--- src/rtl/mem_bus_arbiter.sv ---
// Two-port memory bus arbiter: shares one fixed-latency memory port between the CPU (C) and a DMA/debug master (D).
// Round-robin between ports, with an optional D burst lock capped at MAX_BURST consecutive grants while C waits.
module mem_bus_arbiter #(
   parameter int M           = 16,
   parameter int N           = 32,
   parameter int MEM_LATENCY = 1,
   parameter int MAX_BURST   = 8
) (
   input  logic         clk,
   input  logic         rst,
   input  logic         c_req,
   input  logic         c_we,
   input  logic [N-1:0] c_addr,
   input  logic [M-1:0] c_wdata,
   output logic [M-1:0] c_rdata,
   output logic         c_ack,
   input  logic         d_req,
   input  logic         d_we,
   input  logic [N-1:0] d_addr,
   input  logic [M-1:0] d_wdata,
   input  logic         d_lock,
   output logic [M-1:0] d_rdata,
   output logic         d_ack,
   output logic [N-1:0] mem_addr,
   output logic [M-1:0] mem_wdata,
   output logic         mem_re,
   output logic         mem_we,
   input  logic [M-1:0] mem_rdata,
   output logic         owner
);

   localparam int CW = (MEM_LATENCY > 1) ? $clog2(MEM_LATENCY) : 1;
   localparam int BW = $clog2(MAX_BURST + 1);

   typedef enum logic [1:0] {IDLE, ACCESS, ACK} state_t;

   state_t        state, state_nxt;
   logic [CW-1:0] cnt;
   logic [BW-1:0] burst_cnt;
   logic          we_lat;
   logic          last_owner;
   logic          lock_flag;
   logic          any_req;
   logic          lock_hold;
   logic          grant_d;

   assign any_req   = c_req | d_req;
   // D keeps the bus only if its previous ack asked for it and the burst budget is not spent
   assign lock_hold = last_owner & lock_flag & (burst_cnt < BW'(MAX_BURST));

   always_comb begin
      grant_d = d_req;
      if (c_req && d_req)
         grant_d = lock_hold ? 1'b1 : ~last_owner;
   end

   // state register
   always_ff @(posedge clk) begin
      if (rst) state <= IDLE;
      else     state <= state_nxt;
   end

   // next-state logic
   always_comb begin
      state_nxt = state;
      case (state)
         IDLE:    if (any_req) state_nxt = ACCESS;
         ACCESS:  if (cnt == '0) state_nxt = ACK;
         ACK:     state_nxt = IDLE;
         default: state_nxt = IDLE;
      endcase
   end

   // datapath: grant capture, access counter, read capture, fairness bookkeeping
   always_ff @(posedge clk) begin
      if (rst) begin
         cnt        <= '0;
         burst_cnt  <= '0;
         we_lat     <= 1'b0;
         owner      <= 1'b0;
         last_owner <= 1'b1;
         lock_flag  <= 1'b0;
         mem_addr   <= '0;
         mem_wdata  <= '0;
         c_rdata    <= '0;
         d_rdata    <= '0;
      end else begin
         case (state)
            IDLE: if (any_req) begin
               owner     <= grant_d;
               mem_addr  <= grant_d ? d_addr  : c_addr;
               mem_wdata <= grant_d ? d_wdata : c_wdata;
               we_lat    <= grant_d ? d_we    : c_we;
               cnt       <= CW'(MEM_LATENCY - 1);
               if (!grant_d) burst_cnt <= '0;
            end
            ACCESS: begin
               if (cnt == '0) begin
                  if (!we_lat) begin
                     if (owner) d_rdata <= mem_rdata;
                     else       c_rdata <= mem_rdata;
                  end
               end else begin
                  cnt <= cnt - CW'(1);
               end
            end
            ACK: begin
               last_owner <= owner;
               lock_flag  <= owner & d_lock;
               if (owner && d_lock)
                  burst_cnt <= (burst_cnt == BW'(MAX_BURST)) ? burst_cnt : burst_cnt + BW'(1);
               else
                  burst_cnt <= '0;
            end
            default: ;
         endcase
      end
   end

   // outputs decoded from state
   always_comb begin
      mem_re = 1'b0;
      mem_we = 1'b0;
      c_ack  = 1'b0;
      d_ack  = 1'b0;
      case (state)
         ACCESS: begin
            mem_re = ~we_lat;
            mem_we = we_lat;
         end
         ACK: begin
            c_ack = ~owner;
            d_ack = owner;
         end
         default: ;
      endcase
   end

endmodule
--- config.mk ---
export PLATFORM = ihp-sg13g2
export DESIGN_NAME = mem_bus_arbiter
export DESIGN_NICKNAME = d
export VERILOG_FILES = /design/src/rtl/mem_bus_arbiter.sv
export SDC_FILE = /design/constraint.sdc
export NUM_CORES = 1
export LEC_CHECK = 0
export BUFFER_PORTS_ARGS = -buffer_cell sg13g2_buf_2
export CAP_MARGIN = 40
export CORE_UTILIZATION = 51
export DETAILED_ROUTE_END_ITERATION = 10
export PLACE_DENSITY = 0.89
export SLEW_MARGIN = 10
export SYNTH_ARGS = -nofsm -noshare
export SYNTH_HDL_FRONTEND = slang
export SYNTH_SLANG_ARGS = --single-unit
--- constraint.sdc ---
create_clock -name clk -period 1.6 [get_ports clk]
set_clock_uncertainty 0.2 [all_clocks]
set_input_delay 0.24 -clock clk [delete_from_list [all_inputs] [get_ports clk]]
set_output_delay 0.24 -clock clk [all_outputs]
set_load 0.02 [all_outputs]
# After elaboration in Yosys (flattened, before gate mapping)
# Index checks and enable logic that the tools add are counted.
# Widths: inputs -> output; s select.
# word_totals
reg_bits	91
in_bits	119
out_inout_bits	85
# classes
n_addsub	2
order_cmp	1
eq_ne	7
n_mux	20
bitwise_logic	8
n_reduce_logical	11
# ops
operator	n
$mux 32	1
$mux 16	1
$mux 4	4
$reduce_and 4->1	3
$mux 1	9
$pmux 4 s2	1
$ne 2x2->1 const B	3
$reduce_and 2->1	3
$add 4x1->4 const B	1
$eq 4x4->1 const B	1
$lt 4x4->1 const B	1
$mux 2	2
$not 1->1	4
$pmux 2 s2	1
$reduce_bool 2->1	2
$and 1x1->1	3
$ne 3x3->1 const B	1
$eq 2x1->1 const B	1
$eq 2x2->1 const B	1
$logic_and 1x1->1	2
$logic_not 2->1	1
$pmux 1 s2	1
$or 1x1->1	1
$sub 1x1->1 const B	1

# Logic depth before layout (Yosys ltp)
# Gate-level depths: netlist of the first run.
# logic_depth
ltp_word	7
ltp_mapped	7
ltp_nobuf	4

# Worst setup path after synthesis of the first run
# OpenSTA, ideal clock, no wires.
# synth_timing
kind	input to register
start	input c_req
end	register mem_addr[24]
arrival_ps	822
slack_ps	442
cell_stages	7
cell_sequence	and2_2 a21o_1 buf_8 buf_16 buf_8 nor3_2 nor4_2
# synth_via
elab_chain_cells	3
elab_cells_between_ends	5
classes_between	2 x mux; 1 x bitwise; 2 x reduce/logical
# synth_lines
item	line	text
start, declared	11	input logic c_req,
$logic_and 1x1->1	53	if (c_req && d_req)
$mux 1	53	
$mux 32	91	mem_addr <= grant_d ? d_addr : c_addr;
end signal, assigned	91	
end, declared	24	output logic [N-1:0] mem_addr,
# Several ways; a longest one is shown, not always the timed one.
# A chain may end at the register's enable or synchronous reset.

# Worst setup path after layout of the first run
# layout_timing
start	register state[0]
end	register mem_addr[24]
# layout_via
elab_chain_cells	2
# layout_lines
item	line	text
start, declared	37	state_t state, state_nxt;
start signal, assigned	60	else state <= state_nxt;
$logic_not 2->1	88	case (state)
$reduce_and 2->1 (no line)	--	
# No other way between the ends.

==> impl_metrics.env, run 1 <==
export IMPL_cts_sinks=90
export IMPL_tightestPinTransition_ns=0.362
export IMPL_yosysTopAreaCell="dfrbpq_1"
export IMPL_synth_area_um2=8820
export IMPL_seq_area_frac_synth_pct=50.0
export IMPL_vias=5468
export IMPL_rsz0062_at_grt="no"
export IMPL_worstPathRequired_ns=1.60
export IMPL_worstSetupStartpoint="state[0]"
export IMPL_post_cts_setup_buffers=0
export IMPL_layout_commonest_cell="buf_2"
export IMPL_dpl_instance_area_um2=11300
export IMPL_postRouteAntennaNets=0
export IMPL_layout_common_cells="214 x buf_2, 99 x dlygate4sd3_1, 90 x dfrbpq_1, 90 x tiehi, 84 x nor3_1"
export IMPL_syn_inst=480
export IMPL_synth_main_ff_cell="dfrbpq_1"
export IMPL_dieHeight_um=166
export IMPL_route_detailed_wl_per_inst_um=30.2
export IMPL_fin_area_um2=13300
export IMPL_setup_tns_ns=0
export IMPL_die_area_um2=27700
export IMPL_hp_class="in2reg"
export IMPL_fin_crit_ns=1.49
export IMPL_cts_path_max_buffers=2
export IMPL_rr_worst_depth=7
export IMPL_cp_endpoint="mem_addr[24]"
export IMPL_antenna_cells=0
export IMPL_drt_wl_total_mm=28.1
export IMPL_synthTopCellsByArea="dfrbpq_1 50%, nor4_2 12%, nor3_1 8.6%"
export IMPL_power_leakage_nw=339
export IMPL_portBuffers=203
export IMPL_cts_tree="built"
export IMPL_r2r_start="state[0]"
export IMPL_clkTransAtPathRegs_ns=0.04
export IMPL_violations="max-fanout violations"
export IMPL_grt_max_degree=17
export IMPL_via_per_inst=5.89
export IMPL_outcome="finished, violations left"
export IMPL_num_nets_final=1044
export IMPL_drv_fanout=1
export IMPL_grtUsageTotal_pct=13.5
export IMPL_h_tree_depth=4
export IMPL_maxCapViolCount=0
export IMPL_clk_insertion_delay_late_ns=0.33
export IMPL_clock_fmax_mhz=671
export IMPL_start_util_pct=52.3
export IMPL_syn_area_per_cell_um2=18.4
export IMPL_finalHoldViolations=0
export IMPL_cp_arrival_ns=1.49
export IMPL_pin_count=204
export IMPL_synth_seq_cells=90
export IMPL_yosysWarnings=1
export IMPL_core_area_um2=16800
export IMPL_p_per_area_nw_per_um2=433
export IMPL_critPathMaxFanout=8
export IMPL_overflow=0
export IMPL_synth_cell_types=31
export IMPL_drive_gt1_share_pct=33.9
export IMPL_start_kind="flop"
export IMPL_place_congestion=0.584
export IMPL_utilization_pct=79.2
export IMPL_slew_headroom_pct=85.5
export IMPL_rrSetupSlack_ns=0.11
export IMPL_setup_violations=0
export IMPL_slew_viol_final=0
export IMPL_cts_buffers=17
export IMPL_grt_pass1_wl_mm=41.9
export IMPL_rows=34
export IMPL_area_delta_synth_final_pct=51.4
export IMPL_critical_path_class="reg2reg"
export IMPL_die_w_um=166
export IMPL_drt_iter0_drc=403
export IMPL_dp_hpwl_mm=18.5
export IMPL_drcViolationCount=0
export IMPL_firstDrtPassIters=5
export IMPL_synth_top_cell_area_share_pct=50.0
export IMPL_grt_pass1_vias=5436
export IMPL_r2r_end="mem_addr[24]"
export IMPL_vdd_drop_max_uv=6100
export IMPL_cts_root_buf="buf_4"
export IMPL_antenna_found_initial=0
export IMPL_endpoint_kind="flop"
export IMPL_min_period_over_period_pct=93.2
export IMPL_n_tap_cell=0
logic make-up after synthesis:
kind of cell	after synthesis	synth area share (%)
AND/OR/NAND/NOR	293	36.5
flip-flops	90	50.0
buffers and inverters	51	8.38
other	1	0.0823
AO/OA/AOI/OAI	45	5.00
per-stage QoR:
step / cells / total power, mW / setup slack (ns) / hold WS, ns
2_1_floorplan: 569 / 3.90 / 0.442 / 0.0928
4_1_cts: 924 / 5.73 / 0.158 / 0.0000629
6_report: 929 / 5.78 / 0.109 / 0.00924
3_3_place_gp: 807 / 4.19 / 0.224 / 0.0862
3_5_place_dp: 807 / 4.23 / 0.145 / 0.0914
5_1_grt: 929 / 5.97 / 0.00393 / 0.00438
cells in the mapped netlist (2+ instances only):
cell	number
buf_4	8
buf_8	16
nand3b_1	2
inv_1	5
and3_1	2
buf_1	10
nand3_1	5
nand2_1	60
nand2b_2	2
nand2_2	6
a221oi_1	4
buf_2	11
nand2b_1	3
nor3_2	15
nor2_1	58
dfrbpq_1	90
a21oi_1	37
nor4_2	49
nor3_1	84
nor2b_1	2
final cells by class:
class                           count  area [um2]
Inverter                            5        27.2
Tie cell                           90         653
Timing Repair Buffer              383        4170
Fill cell                         623        3500
Clock inverter                      6        32.7
Clock buffer                       17         392
Multi-Input combinational cell    338        3660
Sequential cell                    90        4410
registers in the layout (all words and copies together) (netlist names):
| signal | cells |
|---|---|
| mem_addr | 32 |
| c_rdata | 16 |
| d_rdata | 16 |
| mem_wdata | 16 |
| burst_cnt | 4 |
| state | 2 |
| last_owner | 1 |
| lock_flag | 1 |
| owner | 1 |
| we_lat | 1 |
routing by layer:
layer / vias to the layer above / GRT usage (%) / wire length (um)
Metal1: 2556 / - / -
Metal5: - / 0 / 1
Metal3: 365 / 16.8 / 10300
Metal4: 2 / 3.44 / 3140
Metal2: 2545 / 36.7 / 14600
what timing repair did:
action / 4_1_cts / 5_1_grt
resized for setup: 0 / 1
hold endpoints to repair: 77 / 4
setup endpoints to repair: 0 / 1
hold buffers: 94 / 5
how the worst min path moves through the flow:
stage                      startpoint            to  slack [ns]  depth (start not counted)
after CTS                   c_addr[1]   mem_addr[1]     0.00006                          3
after global routing       c_addr[25]  mem_addr[25]       0.004                          3
after global placement     d_rdata[9]    d_rdata[9]        0.09                          2
after detailed placement  c_rdata[10]   c_rdata[10]        0.09                          2
final                       c_addr[5]   mem_addr[5]       0.009                          3
after floorplan             lock_flag     lock_flag        0.09                          2
worst max-delay path, cell delays in order, from the launching register on:
cell	delay (ns)
dfrbpq_1	0.25
nor2_2	0.12
nand2b_1	0.12
buf_8	0.11
buf_2	0.12
buf_1	0.13
nor3_1	0.21
nor4_2	0.10
where the power goes:
part	switching [mW]	internal [mW]	total [mW]
combinational	0.592	0.492	1.08
clock	0.603	0.765	1.37
sequential	0.0744	3.26	3.33
total	1.27	4.51	5.78
No activity file was read; power rests on OpenSTA's default activity.
==> run 2, diff against run 1 <==
--- a/config.mk
+++ b/config.mk
@@ -10,6 +10,7 @@
 export CORE_UTILIZATION = 51
 export DETAILED_ROUTE_END_ITERATION = 10
 export PLACE_DENSITY = 0.89
+export REMOVE_ABC_BUFFERS = 1
 export SLEW_MARGIN = 10
 export SYNTH_ARGS = -nofsm -noshare
 export SYNTH_HDL_FRONTEND = slang
==> run 2 against run 1 <==
  * The flow still finishes with violations (max-fanout violations)
  * Sequential power is essentially flat
  * Sequential share of layout area shrank 0.20 points
  * Non-clock buffer count grew 2
  * Worst hold slack lost 0.0021 ns
  * Clock power is essentially flat
  * Critical endpoint is now mem_addr[1]
  * Largest power group unchanged
  * Highest routed layer is now Metal4
==> impl_metrics.env, run 2 (same netlist as run 1, synthesis figures left out) <==
export IMPL_cts_tree="built"
export IMPL_p_int_mw=4.53
export IMPL_cp_top_family="simple AND/OR/NAND/NOR gates"
export IMPL_drive_gt1_share_pct=34.9
export IMPL_outcome="finished, violations left"
export IMPL_tightestPinTransition_ns=0.286
export IMPL_cpMaxStageDelayCell="nor2b_1"
export IMPL_pwr_share_comb_pct=19.3
export IMPL_violations="max-fanout violations"
export IMPL_area_delta_synth_final_pct=52.3
export IMPL_worstPathRequired_ns=1.57
export IMPL_pwr_share_clk_pct=23.3
export IMPL_path_cells="nor2_2, nor2b_1, buf_8, buf_2, nor2_1, nor4_2"
export IMPL_grt_max_degree=17
export IMPL_cts_root_buf="buf_4"
export IMPL_drv_fanout=1
export IMPL_largest_reg_flops=32
export IMPL_maxCapViolCount=0
export IMPL_portBuffers=203
export IMPL_holdPathStages=3
export IMPL_dr_wl_metal4_mm=2.83
export IMPL_cts_sinks=90
export IMPL_power_share_switching_pct=22.1
export IMPL_hp_class="in2reg"
export IMPL_rsz0062_at_grt="no"
export IMPL_layout_commonest_cell="buf_2"
export IMPL_post_cts_setup_buffers=0
export IMPL_cpPeakStageDelay_ns=0.28
export IMPL_grt_pass1_wl_mm=42.9
export IMPL_drt_iter0_drc=412
export IMPL_slew_viol_final=0
export IMPL_path_depth=6
export IMPL_slew_headroom_pct=88.6
export IMPL_fin_cells=931
export IMPL_endpoint_kind="flop"
export IMPL_dieHeight_um=166
export IMPL_wl_metal2_mm=14.9
export IMPL_vias=5541
export IMPL_pin_count=204
export IMPL_hp_start="d_wdata[14]"
export IMPL_finalHoldViolations=0
export IMPL_worstSetupStartpoint="state[0]"
export IMPL_cts_path_max_buffers=2
export IMPL_via_per_inst=5.95
export IMPL_clkTransAtPathRegs_ns=0.04
export IMPL_fin_crit_ns=1.53
export IMPL_firstDrtPassIters=4
export IMPL_rr_worst_depth=6
export IMPL_start_kind="flop"
export IMPL_num_nets_final=1046
export IMPL_rows=34
export IMPL_grtUsageTotal_pct=13.8
export IMPL_overflow=0
export IMPL_p_sw_mw=1.29
export IMPL_antenna_found_initial=0
export IMPL_cp_arrival_ns=1.50
export IMPL_cts_buffers=17
export IMPL_n_fill_cell=600
export IMPL_min_period_over_period_pct=95.4
export IMPL_crit_buf_inv=2
export IMPL_start_util_pct=52.3
export IMPL_die_area_um2=27700
export IMPL_core_area_um2=16800
export IMPL_power_mw=5.82
export IMPL_postRouteAntennaNets=0
export IMPL_grt_pass1_vias=5580
export IMPL_p_per_area_nw_per_um2=433
export IMPL_antenna_cells=0
export IMPL_die_w_um=166
export IMPL_place_congestion=0.619
export IMPL_layout_common_cells="220 x buf_2, 99 x dlygate4sd3_1, 90 x dfrbpq_1, 90 x tiehi, 84 x nor3_1"
export IMPL_dp_hpwl_mm=18.7
export IMPL_pwr_share_seq_pct=57.4
export IMPL_critical_path_class="reg2reg"
export IMPL_dp_cells=809
export IMPL_setup_violations=0
export IMPL_n_tap_cell=0
export IMPL_r2r_start="state[0]"
export IMPL_h_tree_depth=4
export IMPL_regMostFlops="mem_addr"
export IMPL_power_leakage_nw=339
export IMPL_drt_wl_total_mm=29.3
export IMPL_setup_tns_ns=0
export IMPL_vdd_drop_max_uv=9940
export IMPL_route_detailed_wl_per_inst_um=31.5
export IMPL_drcViolationCount=0
export IMPL_wl_metal3_mm=11.6
export IMPL_clk_insertion_delay_late_ns=0.33
export IMPL_critPathMaxFanout=8
export IMPL_top_layer_used="Metal4"
export IMPL_clock_fmax_mhz=655
==> run 2: changes by cell type in the layout (fill, tap and decap cells not counted), sizes merged <==
cell | before | now
buf | 301 | 303
==> run 2: power groups by stage <==
stage               Sequential (mW)  Combinational, mW  Clock (mW)
CTS                            3.33               1.04        1.36
global placement               3.35              0.867           0
global route                   3.35               1.19        1.46
finish                         3.34               1.12        1.36
detailed placement             3.36              0.901           0
floorplan                      3.43              0.360           0
==> run 2: stage by stage <==
stage | instance area (um2) | setup slack, ns | util, % | hold WS [ns]
floorplan | 8750 | -0.907 | - | 0.0927
global placement | 11400 | 0.216 | 67.6 | 0.0831
detailed placement | 11400 | 0.0834 | 67.6 | 0.0878
CTS | 13300 | 0.150 | 78.9 | 0.000498
global route | 13400 | 0.00608 | 79.7 | 0.0000443
finish | 13400 | 0.0730 | 79.7 | 0.00713
==> run 2: final cells by class <==
class / count / area (um2) / area share [%]
Sequential cell: 90 / 4410 / 32.8
Timing Repair Buffer: 385 / 4250 / 31.7
Multi-Input combinational cell: 338 / 3660 / 27.3
Tie cell: 90 / 653 / 4.86
Clock buffer: 17 / 392 / 2.92
Clock inverter: 6 / 32.7 / 0.243
Inverter: 5 / 27.2 / 0.203
==> run 2: repair_timing <==
action / CTS / global route
gates resized for setup: 0 / 0
hold buffers: 91 / 8
hold endpoints to repair: 78 / 7
==> run 2: final timing paths <==
check	slack, ns	end
setup / recovery	0.07	mem_addr[1]
hold / removal	0.007	mem_wdata[14]
setup reg to reg	0.07	mem_addr[1]
hold reg to reg	0.10	c_rdata[13]
==> run 2: tightest hold or removal path: cells and delay by family <==
family | cells | cell delay (ns)
buf+inv | 1 | 0.06
simple gates | 2 | 0.16
==> run 2: metal layers <==
| metal | vias to the layer above | track usage (%) |
|---|---|---|
| Metal5 | - | 0 |
| Metal2 | 2589 | 36.1 |
| Metal1 | 2563 | - |
| Metal4 | 0 | 2.36 |
| Metal3 | 389 | 19.2 |
==> run 3, diff against run 2 <==
--- a/config.mk
+++ b/config.mk
@@ -7,9 +7,10 @@
 export LEC_CHECK = 0
 export BUFFER_PORTS_ARGS = -buffer_cell sg13g2_buf_2
 export CAP_MARGIN = 40
-export CORE_UTILIZATION = 51
+export CORE_UTILIZATION = 52
+export CTS_BUF_LIST = sg13g2_buf_4 sg13g2_buf_8
 export DETAILED_ROUTE_END_ITERATION = 10
-export PLACE_DENSITY = 0.89
+export PLACE_DENSITY = 0.9
 export REMOVE_ABC_BUFFERS = 1
 export SLEW_MARGIN = 10
 export SYNTH_ARGS = -nofsm -noshare
==> run 3 against run 2 <==
  * The flow still finishes with violations (max-fanout violations)
  * Power up 1.1%
  * Cell count up 0.21%
  * Critical path depth unchanged
  * Worst hold slack better by 0.0041 ns
  * Clock-buffer cell count unchanged
  * Sequential power about the same
  * Die area down 1.5%
  * Routed wire length up 6.2%
  * First-iteration DRC count up 66%
  * Non-clock buffer count up 2
  * Sequential cell count unchanged
  * Largest cell class unchanged
  * Highest routed layer is now Metal5
==> impl_metrics.env, run 3 (same netlist as run 1, synthesis figures left out) <==
export IMPL_antenna_found_initial=0
export IMPL_clkTransAtPathRegs_ns=0.04
export IMPL_grt_max_degree=17
export IMPL_clock_fmax_mhz=629
export IMPL_firstDrtPassIters=5
export IMPL_cts_root_buf="buf_4"
export IMPL_area_delta_synth_final_pct=53.3
export IMPL_critPathMaxFanout=8
export IMPL_dieHeight_um=165
export IMPL_dp_hpwl_mm=18.3
export IMPL_vias=5847
export IMPL_endpoint_kind="flop"
export IMPL_cts_buffers=17
export IMPL_grtUsageTotal_pct=14.5
export IMPL_pwr_share_comb_pct=19.6
export IMPL_rows=34
export IMPL_rr_worst_depth=6
export IMPL_die_w_um=165
export IMPL_num_nets_final=1048
export IMPL_cpMaxStageDelayCell="dfrbpq_1"
export IMPL_worstSetupStartpoint="state[0]"
export IMPL_cts_sinks=90
export IMPL_crit_buf_inv=2
export IMPL_setup_tns_ns=0
export IMPL_violations="max-fanout violations"
export IMPL_cp_top_family="simple AND/OR/NAND/NOR gates"
export IMPL_slew_viol_final=0
export IMPL_place_congestion=0.613
export IMPL_fin_crit_ns=1.59
export IMPL_grt_pass1_vias=5615
export IMPL_vdd_drop_max_uv=9760
export IMPL_drt_iter0_drc=682
export IMPL_path_depth=6
export IMPL_h_tree_depth=4
export IMPL_cp_arrival_ns=1.55
export IMPL_min_period_over_period_pct=99.3
export IMPL_layout_commonest_cell="buf_2"
export IMPL_start_util_pct=52.9
export IMPL_hp_class="in2reg"
export IMPL_drt_wl_total_mm=31.2
export IMPL_critical_path_class="reg2reg"
export IMPL_cp_endpoint="mem_addr[18]"
export IMPL_worstPathRequired_ns=1.56
export IMPL_layout_common_cells="218 x buf_2, 110 x dlygate4sd3_1, 90 x dfrbpq_1, 90 x tiehi, 83 x nor3_1"
export IMPL_outcome="finished, violations left"
export IMPL_tightestPinTransition_ns=0.296
export IMPL_path_cells="nor2_2, nor2b_1, buf_2, buf_1, nor2_1, nor4_2"
export IMPL_antenna_cells=0
export IMPL_p_per_area_nw_per_um2=435
export IMPL_cts_path_max_buffers=2
export IMPL_drive_gt1_share_pct=34.5
export IMPL_power_leakage_nw=329
export IMPL_power_share_switching_pct=23.0
export IMPL_portBuffers=203
export IMPL_core_area_um2=16700
export IMPL_final_seq_area_um2=4410
export IMPL_maxCapViolCount=0
export IMPL_r2r_end="mem_addr[18]"
export IMPL_die_area_um2=27300
export IMPL_drcViolationCount=0
export IMPL_cpPeakStageDelay_ns=0.25
export IMPL_setup_violations=0
export IMPL_pwr_share_seq_pct=56.8
export IMPL_postRouteAntennaNets=0
export IMPL_largest_reg_flops=32
export IMPL_route_detailed_wl_per_inst_um=33.4
export IMPL_clk_insertion_delay_late_ns=0.33
export IMPL_pwr_share_clk_pct=23.6
export IMPL_drv_fanout=1
export IMPL_finalHoldViolations=0
export IMPL_grt_pass1_wl_mm=42.7
export IMPL_finalWorstSetupSlack_ns=0.0112
export IMPL_r2r_start="state[0]"
export IMPL_rrSetupSlack_ns=0.01
export IMPL_via_per_inst=6.27
export IMPL_p_sw_mw=1.35
export IMPL_slew_headroom_pct=88.2
export IMPL_place_ws_ns=0.0391
export IMPL_regMostFlops="mem_addr"
export IMPL_overflow=0
export IMPL_pin_count=204
export IMPL_start_kind="flop"
export IMPL_n_fill_cell=557
export IMPL_n_tap_cell=0
export IMPL_multi_input_area_um2=3670
export IMPL_cts_tree="built"
export IMPL_p_int_mw=4.53
[run 3: changes by cell type in the layout (fill, tap and decap cells not counted)]
cell,change
dlygate4sd3_1,+11
buf_2,-2
buf_16,+1
buf_8,-5
buf_4,+1
nand2b_1,-1
nand2b_2,+1
nor3_1,-1
buf_1,-4
nor3_2,+1
[run 3: worst min-delay path by stage]
stage,depth (start not counted),slack (ns),from,to
6_report,3,0.01,c_addr[19],mem_addr[19]
5_1_grt,3,0.003,c_addr[19],mem_addr[19]
4_1_cts,3,0.0007,c_addr[27],mem_addr[27]
3_5_place_dp,2,0.09,d_rdata[15],d_rdata[15]
3_3_place_gp,2,0.09,d_rdata[3],d_rdata[3]
2_1_floorplan,1,0.09,rst,burst_cnt[0]
[run 3: repair_timing]
item | in CTS | in global routing
hold endpoints to repair | 81 | 2
hold buffers | 108 | 2
setup buffers | 0 | 0
setup endpoints to repair | 0 | 12
gates resized for setup | 0 | 2
[run 3: worst register-to-register path: stages, from the launching register on]
cell and delay [ns]:
dfrbpq_1 0.25, nor2_2 0.12, nor2b_1 0.20, buf_2 0.20
buf_1 0.15, nor2_1 0.10, nor4_2 0.21
[run 3: power groups by stage]
stage	sequential [mW]	clock, mW	combinational [mW]
after global placement	3.35	0	0.846
final	3.34	1.39	1.15
after global routing	3.35	1.48	1.21
after CTS	3.33	1.37	1.04
after detailed placement	3.36	0	0.876
after floorplan	3.43	0	0.360
[run 3: cell type report]
type | instances | share of cell area [%]
clock buffer | 17 | 2.90
sequential | 90 | 32.6
timing repair buffer | 387 | 32.0
clock inverter | 6 | 0.242
multi-input combinational | 338 | 27.2
inverter | 5 | 0.201
tie | 90 | 4.83
[run 3: per-stage QoR]
step	total power, mW	area, um2	instances	util (%)	hold WS (ns)
finish	5.88	13500	933	81.1	0.0112
global route	6.04	13500	933	81.1	0.00254
CTS	5.74	13500	931	80.9	0.000706
detailed placement	4.23	11300	800	67.7	0.0898
global placement	4.20	11300	799	67.7	0.0852
floorplan	3.79	8750	523	-	0.0927
[run 3: per-layer routing]
layer | track usage [%] | routed length, um
Metal5 | 0 | 32
Metal3 | 20.4 | 12300
Metal2 | 36.9 | 14300
Metal4 | 2.79 | 4570
